==> src/rtl/mips_pkg.sv <==
// Shared definitions for the multicycle MIPS controller: opcodes, FSM states,
// and datapath mux/ALU encodings.
package mips_pkg;

  localparam logic [5:0] OP_RTYPE = 6'h00;
  localparam logic [5:0] OP_LW    = 6'h23;
  localparam logic [5:0] OP_SW    = 6'h2B;
  localparam logic [5:0] OP_BEQ   = 6'h04;
  localparam logic [5:0] OP_J     = 6'h02;
  localparam logic [5:0] OP_ADDI  = 6'h08;

  typedef enum logic [3:0] {
    S_FETCH   = 4'd0,
    S_DECODE  = 4'd1,
    S_MEMADR  = 4'd2,
    S_MEMRD   = 4'd3,
    S_MEMWB   = 4'd4,
    S_MEMWR   = 4'd5,
    S_EXEC    = 4'd6,
    S_ALUWB   = 4'd7,
    S_BRANCH  = 4'd8,
    S_JUMP    = 4'd9,
    S_ADDIEX  = 4'd10,
    S_ADDIWB  = 4'd11,
    S_ILLEGAL = 4'd12
  } mc_state_t;

  localparam logic [1:0] ALU_ADD   = 2'b00;
  localparam logic [1:0] ALU_SUB   = 2'b01;
  localparam logic [1:0] ALU_FUNCT = 2'b10;

  localparam logic [1:0] SRCB_B      = 2'b00;
  localparam logic [1:0] SRCB_FOUR   = 2'b01;
  localparam logic [1:0] SRCB_IMM    = 2'b10;
  localparam logic [1:0] SRCB_IMM_SH = 2'b11;

  localparam logic [1:0] PCS_ALU    = 2'b00;
  localparam logic [1:0] PCS_ALUOUT = 2'b01;
  localparam logic [1:0] PCS_JUMP   = 2'b10;

  // States that hold a memory transaction open and may stall on mem_ready.
  function automatic logic is_wait_state(input mc_state_t s);
    return (s == S_FETCH) || (s == S_MEMRD) || (s == S_MEMWR);
  endfunction

endpackage

==> src/rtl/mem_wait_timer.sv <==
// Bounded wait counter for memory states; flags timeout on the cycle the
// WAIT_LIMIT-th stalled cycle would be reached.
module mem_wait_timer
  import mips_pkg::*;
#(
  parameter int WAIT_LIMIT = 15,
  parameter int CNT_W      = $clog2(WAIT_LIMIT + 1)
) (
  input  logic      clk,
  input  logic      reset,
  input  mc_state_t state,
  input  logic      mem_ready,
  output logic      timeout
);

  logic             waiting;
  logic [CNT_W-1:0] cnt;

  assign waiting = is_wait_state(state);
  // Counter holds the number of stalled cycles already spent; this cycle is the last allowed one.
  assign timeout = waiting && !mem_ready && (cnt == CNT_W'(WAIT_LIMIT - 1));

  // Any cycle that does not stay stalled in a wait state clears, so entry always starts at zero.
  always_ff @(posedge clk) begin
    if (reset)
      cnt <= '0;
    else if (waiting && !mem_ready && !timeout)
      cnt <= cnt + CNT_W'(1);
    else
      cnt <= '0;
  end

endmodule

==> src/rtl/multicycle_controller.sv <==
// Moore FSM sequencing a multicycle MIPS datapath. Define MULTICYCLE_ADDI_EN
// to add addi support (states 10/11); otherwise opcode 0x08 is illegal.
module multicycle_controller
  import mips_pkg::*;
#(
  parameter int WAIT_LIMIT = 15
) (
  input  logic       clk,
  input  logic       reset,
  input  logic [5:0] opcode,
  input  logic       mem_ready,
  output logic       pc_write,
  output logic       pc_write_cond,
  output logic       i_or_d,
  output logic       mem_read,
  output logic       mem_write,
  output logic       ir_write,
  output logic       mem_to_reg,
  output logic       reg_dst,
  output logic       reg_write,
  output logic       alu_src_a,
  output logic [1:0] alu_src_b,
  output logic [1:0] alu_op,
  output logic [1:0] pc_source,
  output logic       instr_done,
  output logic       illegal_op,
  output logic       mem_err,
  output logic [3:0] state
);

  localparam int CNT_W = $clog2(WAIT_LIMIT + 1);

  mc_state_t state_q;
  logic      timeout;

  mem_wait_timer #(
    .WAIT_LIMIT (WAIT_LIMIT),
    .CNT_W      (CNT_W)
  ) u_timer (
    .clk       (clk),
    .reset     (reset),
    .state     (state_q),
    .mem_ready (mem_ready),
    .timeout   (timeout)
  );

  always_ff @(posedge clk) begin
    if (reset) begin
      state_q <= S_FETCH;
    end else begin
      case (state_q)
        S_FETCH:  state_q <= mem_ready ? S_DECODE : S_FETCH;
        S_DECODE: begin
          case (opcode)
            OP_RTYPE:     state_q <= S_EXEC;
            OP_LW, OP_SW: state_q <= S_MEMADR;
            OP_BEQ:       state_q <= S_BRANCH;
            OP_J:         state_q <= S_JUMP;
`ifdef MULTICYCLE_ADDI_EN
            OP_ADDI:      state_q <= S_ADDIEX;
`endif
            default:      state_q <= S_ILLEGAL;
          endcase
        end
        S_MEMADR: state_q <= (opcode == OP_LW) ? S_MEMRD : S_MEMWR;
        S_MEMRD: begin
          if (mem_ready)    state_q <= S_MEMWB;
          else if (timeout) state_q <= S_FETCH;
          else              state_q <= S_MEMRD;
        end
        S_MEMWR:  state_q <= (mem_ready || timeout) ? S_FETCH : S_MEMWR;
        S_EXEC:   state_q <= S_ALUWB;
`ifdef MULTICYCLE_ADDI_EN
        S_ADDIEX: state_q <= S_ADDIWB;
`endif
        default:  state_q <= S_FETCH;
      endcase
    end
  end

  assign state = reset ? 4'd0 : state_q;

  // Gating on reset keeps every strobe low while reset is held, even mid-instruction.
  always_comb begin
    pc_write      = 1'b0;
    pc_write_cond = 1'b0;
    i_or_d        = 1'b0;
    mem_read      = 1'b0;
    mem_write     = 1'b0;
    ir_write      = 1'b0;
    mem_to_reg    = 1'b0;
    reg_dst       = 1'b0;
    reg_write     = 1'b0;
    alu_src_a     = 1'b0;
    alu_src_b     = SRCB_B;
    alu_op        = ALU_ADD;
    pc_source     = PCS_ALU;
    instr_done    = 1'b0;
    illegal_op    = 1'b0;
    mem_err       = 1'b0;
    if (!reset) begin
      case (state_q)
        S_FETCH: begin
          mem_read  = 1'b1;
          alu_src_b = SRCB_FOUR;
          ir_write  = mem_ready;
          pc_write  = mem_ready;
          mem_err   = timeout;
        end
        S_DECODE: alu_src_b = SRCB_IMM_SH;
        S_MEMADR: begin
          alu_src_a = 1'b1;
          alu_src_b = SRCB_IMM;
        end
        S_MEMRD: begin
          mem_read = 1'b1;
          i_or_d   = 1'b1;
          mem_err  = timeout;
        end
        S_MEMWB: begin
          mem_to_reg = 1'b1;
          reg_write  = 1'b1;
          instr_done = 1'b1;
        end
        S_MEMWR: begin
          // An abandoned store drops its strobe in the timeout cycle.
          mem_write  = !timeout;
          i_or_d     = 1'b1;
          instr_done = mem_ready;
          mem_err    = timeout;
        end
        S_EXEC: begin
          alu_src_a = 1'b1;
          alu_op    = ALU_FUNCT;
        end
        S_ALUWB: begin
          reg_dst    = 1'b1;
          reg_write  = 1'b1;
          instr_done = 1'b1;
        end
        S_BRANCH: begin
          alu_src_a     = 1'b1;
          alu_op        = ALU_SUB;
          pc_write_cond = 1'b1;
          pc_source     = PCS_ALUOUT;
          instr_done    = 1'b1;
        end
        S_JUMP: begin
          pc_write   = 1'b1;
          pc_source  = PCS_JUMP;
          instr_done = 1'b1;
        end
`ifdef MULTICYCLE_ADDI_EN
        S_ADDIEX: begin
          alu_src_a = 1'b1;
          alu_src_b = SRCB_IMM;
        end
        S_ADDIWB: begin
          reg_write  = 1'b1;
          instr_done = 1'b1;
        end
`endif
        S_ILLEGAL: illegal_op = 1'b1;
        default: ;
      endcase
    end
  end

endmodule

==> config.mk <==
export PLATFORM = asap7
export DESIGN_NAME = multicycle_controller
export DESIGN_NICKNAME = d
export VERILOG_FILES = /design/src/rtl/mips_pkg.sv /design/src/rtl/mem_wait_timer.sv /design/src/rtl/multicycle_controller.sv
export SDC_FILE = /design/constraint.sdc
export NUM_CORES = 1
export LEC_CHECK = 0
export ABC_CLOCK_PERIOD_IN_PS = 230
export BUFFER_PORTS_ARGS = -buffer_cell BUFx2_ASAP7_75t_R
export CAP_MARGIN = 10
export CORE_UTILIZATION = 25
export CORNER = TC
export CTS_BUF_LIST = BUFx8_ASAP7_75t_R
export CTS_CLUSTER_DIAMETER = 5
export DETAILED_ROUTE_END_ITERATION = 8
export GPL_TIMING_DRIVEN = 0
export PLACE_DENSITY = 0.46
export SLEW_MARGIN = 25
export SYNTH_ARGS = -nofsm -noshare
export SYNTH_HDL_FRONTEND = slang
export SYNTH_SLANG_ARGS = --single-unit
==> constraint.sdc <==
# times in ps, capacitances in fF
create_clock -name clk -period 230 [get_ports clk]
set_clock_uncertainty 15 [all_clocks]
set_input_delay 23 -clock clk [delete_from_list [all_inputs] [get_ports clk]]
set_output_delay 23 -clock clk [all_outputs]
set_load 1 [all_outputs]
==> results of run 1 <==
[kinds of logic after synthesis]
group / count (synthesis) / synth area share, %
simple gates: 51 / 43.33
compound gates: 21 / 20.71
buf+inv: 18 / 9.911
flops: 8 / 20.33
xor+xnor: 4 / 5.718
[worst max-delay path: cells and delay by family (launching register included)]
family | cells | cell delay, ps
AND/OR/NAND/NOR | 2 | 59
buffers and inverters | 1 | 18
XOR/XNOR | 1 | 32
AO/OA/AOI/OAI | 1 | 15
flip-flops | 1 | 72
[flip-flops by register name, summed over array words and instances (netlist names)]
name / count
u_timer.cnt: 4
state_q: 4
[per-layer routing]
metal,GRT usage (%),share of wire [%],vias up
M3,10.18,49,57
M2,10.31,40,580
M7,0,0,-
M1,-,-,474
M5,1.291,4.2,0
M4,1.716,6.1,19
M6,0,0,0
[synth_stat cells]
cell type	n
AND3x1	10
AND2x2	9
INVx1	9
DFFHQNx1	8
NOR2x1	7
AND4x1	6
OR3x1	6
BUFx2	5
OA21x2	5
OR4x1	5
AO21x1	4
AOI21x1	3
AND3x4	2
AO32x1	2
BUFx3	2
NAND2x1	2
OA211x2	2
OAI21x1	2
XOR2x2	2
AO221x1	1
AOI211x1	1
BUFx6f	1
INVx2	1
NOR2x2	1
OAI22x1	1
OR2x2	1
OR4x2	1
OR5x1	1
XNOR2x2	1
XOR2x1	1
[metrics by stage]
stage | util [%] | std cells | total power (uW) | area (um^2)
global placement | 34.71 | 180 | 92.61 | 15.06
floorplan | - | 102 | 80.63 | 11.47
finish | 44.83 | 206 | 175.6 | 19.45
global route | 44.83 | 206 | 181.4 | 19.45
detailed placement | 34.71 | 180 | 92.75 | 15.06
CTS | 40.69 | 198 | 165.0 | 17.66
[where the power goes]
part	internal [uW]	switching, uW
Combinational	40.8	28.8
Clock	44.0	15.2
Sequential	44.8	1.98
Total	130	46.0
[path summary, 6_finish.rpt]
path | endpoint | slack, ps | depth (start not counted)
max | mem_err | -47 | 5
min | state_q[2] | 17 | 3
max reg2reg | u_timer.cnt[2] | -40 | 7
min reg2reg | u_timer.cnt[3] | 65 | 2
[cell type report]
cell class	instances	share of cell area, %
Buffer	8	4.048
Clock buffer	3	2.699
Inverter	10	2.924
Multi-Input combinational cell	76	43.85
Sequential cell	8	12.07
Tap cell	48	7.196
Timing Repair Buffer	53	27.21
[what timing repair did]
item | 4_1_cts | 5_1_grt
hold endpoints to repair | 0 | 0
endpoints found under the setup margin | 26 | 29
gates resized for setup | 28 | 24
pin swaps | 10 | 18
setup buffers | 15 | 8
hold buffers | 0 | 0
==> key figures, run 1 <==
Route
  – Final ANT Viol Nets: 0
  – Post-Route WL: around 310 um
  – Vias: roughly 1.1k
  – M4 wire length: 19 um
  – 1st-iter DRT viols: 11
  – Routed WL per cell: roughly 1.5 um
  – M2 wire length: approximately 120 um
  – DR WL M3: 152 um
  – DR pass1 iterations: 2
  – Post-DR vias/cell: ~5.5
  – DRC Markers: 0

Status
  – Status: finished with violations
  – Failing checks: setup timing

Final layout
  – Layout cell share with drive strength beyond 1: around 62%
  – Register area: ~2.3 um^2
  – # diodes: 0
  – Area delta synth->final: 69.51%
  – Final nets: approximately 170
  – Most frequent cells in the layout: BUFx3 (29), BUFx2 (17), BUFx6f (14)
  – Leading cell type in the layout, fill and taps excluded: BUFx3
  – Fillers: around 230
  – Multi-input gate area: ~8.5 um^2

Logic synthesis
  – Syn_nets: roughly 110
  – Mean Syn Cell Area: around 0.11 um^2
  – Mapped Cells: about 100
  – Synth Register Bits: 8
  – YS warnings: 1
  – Mapped cell area: between 10 and 15 um^2
  – Synth top area share: 20.33%
  – Post-synth top area cell: DFFHQNx1
  – Top cells by area, synth: DFFHQNx1 (20%), AND3x1 (7.6%), AND2x2 (6.9%), AND4x1 (5.3%), NOR2x1 (5.3%)
  – Cell variety after synth: 30
  – Part of the Yosys area used for sequential elements: between 20% and 30%

Floorplanning
  – Rows: 24
  – Die H: around 8.8 um
  – Full die area: 76.98 um^2
  – Width of the die: around 8.8 um
  – Boundary Pins: 32
  – Core area: roughly 43 um^2
  – Initial Utilization: between 20% and 30%

Worst setup path
  – Worst stage delay on the critical path: 72 ps
  – Critical Path AT: roughly 240 ps
  – Crit path capture type: output port
  – R2r startpoint: state_q[2]
  – Critical path required time: 192 ps
  – Worst setup SP type: flip-flop
  – CP Class: reg -> out
  – Worst Path Max Fanout: 6
  – Crit-path cells: XOR2x1, AOI21x1, OR4x2, NOR2x1, BUFx3
  – Critical Path Source: state_q[2]
  – CP max-delay cell: DFFHQNx2

Power
  – Leak: 0.02391 uW
  – Power density cells: between 9000 and 10000 mW/mm^2
  – Worst VDD drop: 3635 uV

STA
  – Slew margin rel.: between 80% and 90%
  – Worst-Margin Slew: roughly 50 ps
  – RSZ-0062 raised after global routing: yes
  – Final slew viol count: 0
  – Final setup viols: 29
  – Highest clock rate: between 3000 and 4000 MHz
  – Tcrit/Tclk final: 120.6%
  – Setup WS post-layout: -47.31 ps
  – Total negative slack: -867.8 ps
  – Fin crit period: ~280 ps
  – Final Hold Vio Count: 0
  – Worst hold slack: 16.76 ps

Min path
  – Tightest Hold Check Type: in -> reg
  – Worst hold start: mem_ready

CTS
  – Total CTS buffers: 3
  – CTS sink cnt: 8
  – CTS tree: done
  – Clock slew at reported path FFs: between 10 and 15 ps
  – H-tree depth: 1
  – Clock Latency Late Sink: around 41 ps
  – CTS max path bufs: 2
  – Root buf cell: BUFx8

GRT
  – Grt ovf: 0
  – First-pass GRT wire length: 487 um
  – Largest net degree at the start of global routing: 11
  – Total track usage: under 10%
  – Vias in the first global route: roughly 1.1k

Placed design
  – HPWL Detailed: 227.7 um
  – Placer Congestion: approximately 0.48
  – Port Buffers: 30
  – Pre-CTS WS: -26.88 ps

Flow run
  – Max Cap Viol: 0
(Power assumes the default switching activity.)
==> inputs of run 2 (changes only) <==
==> constraint.sdc (replaced) <==
# times in ps, capacitances in fF
create_clock -name clk -period 230 [get_ports clk]
set_clock_uncertainty 15 [all_clocks]
set_input_delay 46 -clock clk [delete_from_list [all_inputs] [get_ports clk]]
set_output_delay 46 -clock clk [all_outputs]
set_load 1 [all_outputs]
==> run 2 against run 1 <==
Effect of this change: the flow still finishes with violations (setup timing); maximum frequency shrank 8.0%; sequential power about the same; global-route usage up 0.14 points; hold slack improved by 24 ps; total power down 0.84%; die area unchanged; register-to-register slack about the same; sequential share of layout area barely moved; flip-flop and latch count stayed put; combinational power is 0.9% lower; critical path depth up 1; non-clock buffer count fell by 1.
==> key figures, run 2 (synthesis results as in run 1) <==
Status
  – Status: finished with violations
  – Failing checks: setup timing

Route
  – 1st-iter DRT viols: 21 (+10)
  – Vias: 1203 (+6.5%)
  – Post-Route WL: 310 um (+0.32%)
  – DR pass1 iterations: 2 (unchanged)
  – Post-DR vias/cell: 5.868 (+7.0%)
  – Final ANT Viol Nets: 0 (unchanged)
  – DRC Markers: 0 (unchanged)
  – Routed WL per cell: 1.512 um (+0.81%)

Final layout
  – Final nets: 168 (-0.59%)
  – Most frequent cells in the layout: BUFx3 (34), BUFx6f (14), BUFx2 (10)
  – Leading cell type in the layout, fill and taps excluded: BUFx3
  – Fillers: 237 (+2.6%)
  – Post-Layout Inst Area: 19.60 um^2 (+0.75%)
  – # diodes: 0 (unchanged)
  – Layout cell share with drive strength beyond 1: 62.42% (+0.40 points)
  – Register area: 2.362 um^2 (+0.62%)
  – Area delta synth->final: 70.78%
  – Non-Filler Instances: 205 (-0.49%)
  – Top Registers: state_q x4, u_timer.cnt x4
  – Layout Utilization: 45.16% (+0.34 points)
  – Multi-input gate area: 8.500 um^2 (-0.34%)

Floorplanning
  – Boundary Pins: 32 (unchanged)
  – Rows: 24 (unchanged)
  – Full die area: 76.98 um^2 (unchanged)
  – Initial Utilization: 26.44% (unchanged)
  – Die H: 8.774 um (unchanged)
  – Width of the die: 8.774 um (unchanged)
  – Core area: 43.39 um^2 (unchanged)

Flow run
  – Max Cap Viol: 0 (unchanged)

Placed design
  – HPWL Detailed: 232.6 um (+2.2%)
  – Placer Congestion: 0.4840 (+0.50%)
  – Placed Cells: 180 (unchanged)
  – Placed cell areas: 15.08 um^2 (about the same)
  – Port Buffers: 30 (unchanged)

STA
  – RSZ-0062 raised after global routing: yes
  – Worst-Margin Slew: 44.88 ps (-6.287 ps)
  – Final Hold Vio Count: 0 (unchanged)
  – Highest clock rate: 3318 MHz (-8.0%)
  – Final slew viol count: 0 (unchanged)
  – Tcrit/Tclk final: 131.0% (+10 points)
  – Final setup viols: 30 (+3.4%)
  – Total negative slack: -1310 ps (-442.4 ps)
  – Fin crit period: 301.4 ps (+24.05 ps)
  – Slew margin rel.: 85.97% (+2.0 points)
  – Setup WS post-layout: -71.36 ps (-24.05 ps)

GRT
  – Total track usage: 5.021% (+0.14 points)
  – Grt ovf: 0 (unchanged)
  – Vias in the first global route: 1143 (+2.3%)
  – Largest net degree at the start of global routing: 11 (unchanged)
  – First-pass GRT wire length: 506 um (+3.9%)

Power
  – Worst VDD drop: 3348 uV (-7.9%)
  – Combinational Power Share: 39.7% (about the same)
  – Sw Ratio: 25.65% (-0.54 points)
  – Leak: 0.02504 uW (+4.7%)
  – Flop pwr share: 26.8% (+0.2 points)
  – Clock network power share: 33.6% (about the same)
  – Pint: 129.5 uW (-0.12%)
  – Psw: 44.67 uW (-2.9%)
  – Overall power: 174.1 uW (-0.84%)
  – Power density cells: 8887 mW/mm^2 (-1.6%)

Worst setup path
  – Worst Path Max Fanout: 6 (unchanged)
  – Crit path capture type: output port
  – Critical path required time: 169 ps (-23 ps)
  – Worst-case reg-to-reg path depth: 8 (+1)
  – CP max-delay cell: DFFHQNx1
  – Worst setup SP type: flip-flop
  – R2r startpoint: state_q[0]
  – Critical Path Source: state_q[1]
  – Critical Path AT: 240 ps (about the same)
  – Reg-to-reg endpoint: u_timer.cnt[2]
  – Worst stage delay on the critical path: 52 ps (-20 ps)
  – Setup slack, reg-to-reg: -40 ps (about the same)
  – Crit-path cells: BUFx6f, INVx5, OR3x1, OA211x2, OA21x2, BUFx3
  – CP Class: reg -> out
  – Critical Path Sink: instr_done

CTS
  – H-tree depth: 1 (unchanged)
  – Clock slew at reported path FFs: 10 ps (about the same)
  – CTS tree: done
  – CTS sink cnt: 8 (unchanged)
  – Total CTS buffers: 3 (unchanged)
  – CTS max path bufs: 2 (unchanged)
  – Clock Latency Late Sink: 41 ps (about the same)
  – Root buf cell: BUFx8
  – Post-CTS Hold Buffers: 0 (unchanged)

Min path
  – Tightest Hold Check Type: in -> reg
[run 2: cell types whose count changed in the layout (fill, tap and decap cells not counted), sizes merged]
cell,change
BUF,-1
[run 2: how the worst min path moves through the flow]
stage                         from             end  cells past startpoint
floorplan                mem_ready  u_timer.cnt[3]                      2
global placement    u_timer.cnt[3]  u_timer.cnt[3]                      2
detailed placement  u_timer.cnt[3]  u_timer.cnt[3]                      2
CTS                      mem_ready      state_q[2]                      3
global route             mem_ready      state_q[2]                      3
finish                   mem_ready      state_q[2]                      3
[run 2: routing by layer]
layer  GRT usage (%)  up-vias  routed length (um)
M1                 -      473                   -
M2             10.75      646                 117
M3             10.10       65                 152
M4             1.823       19                  24
M5             1.627        0                  15
M6                 0        0                   0
M7                 0        -                   0
[run 2: per-stage QoR]
stage	hold slack [ps]	worst slack, ps
6_report	40.43	-71.36
5_1_grt	41.66	-76.70
4_1_cts	39.75	-73.83
3_5_place_dp	58.77	-42.45
3_3_place_gp	58.83	-44.79
2_1_floorplan	50.05	-14.60
[run 2: layout make-up]
class | instances | share of cell area, %
multi-input combinational | 76 | 43.38
timing repair buffer | 53 | 27.98
sequential | 8 | 12.05
tap | 48 | 7.143
buffer | 7 | 4.018
inverter | 10 | 2.753
clock buffer | 3 | 2.679
[run 2: what timing repair did]
item                       4_1_cts  5_1_grt
gates resized for setup         52       19
pin swaps                       16       19
setup buffers                   14       11
setup endpoints to repair       28       30
[run 2: power groups by stage]
| stage | clock (uW) | combinational [uW] | sequential, uW |
|---|---|---|---|
| after floorplan | 0 | 32.7 | 48.2 |
| after global placement | 0 | 44.4 | 48.5 |
| after detailed placement | 0 | 44.6 | 48.6 |
| after CTS | 59.1 | 64.4 | 46.6 |
| after global routing | 61.0 | 72.0 | 46.7 |
| final | 58.5 | 69.1 | 46.6 |
[run 2: worst max-delay path: cells and delay by family (launching register included)]
kind                   cells  cell delay (ps)
AO/OA/AOI/OAI              2               63
flip-flops                 1               52
AND/OR/NAND/NOR            1               31
buffers and inverters      3               51
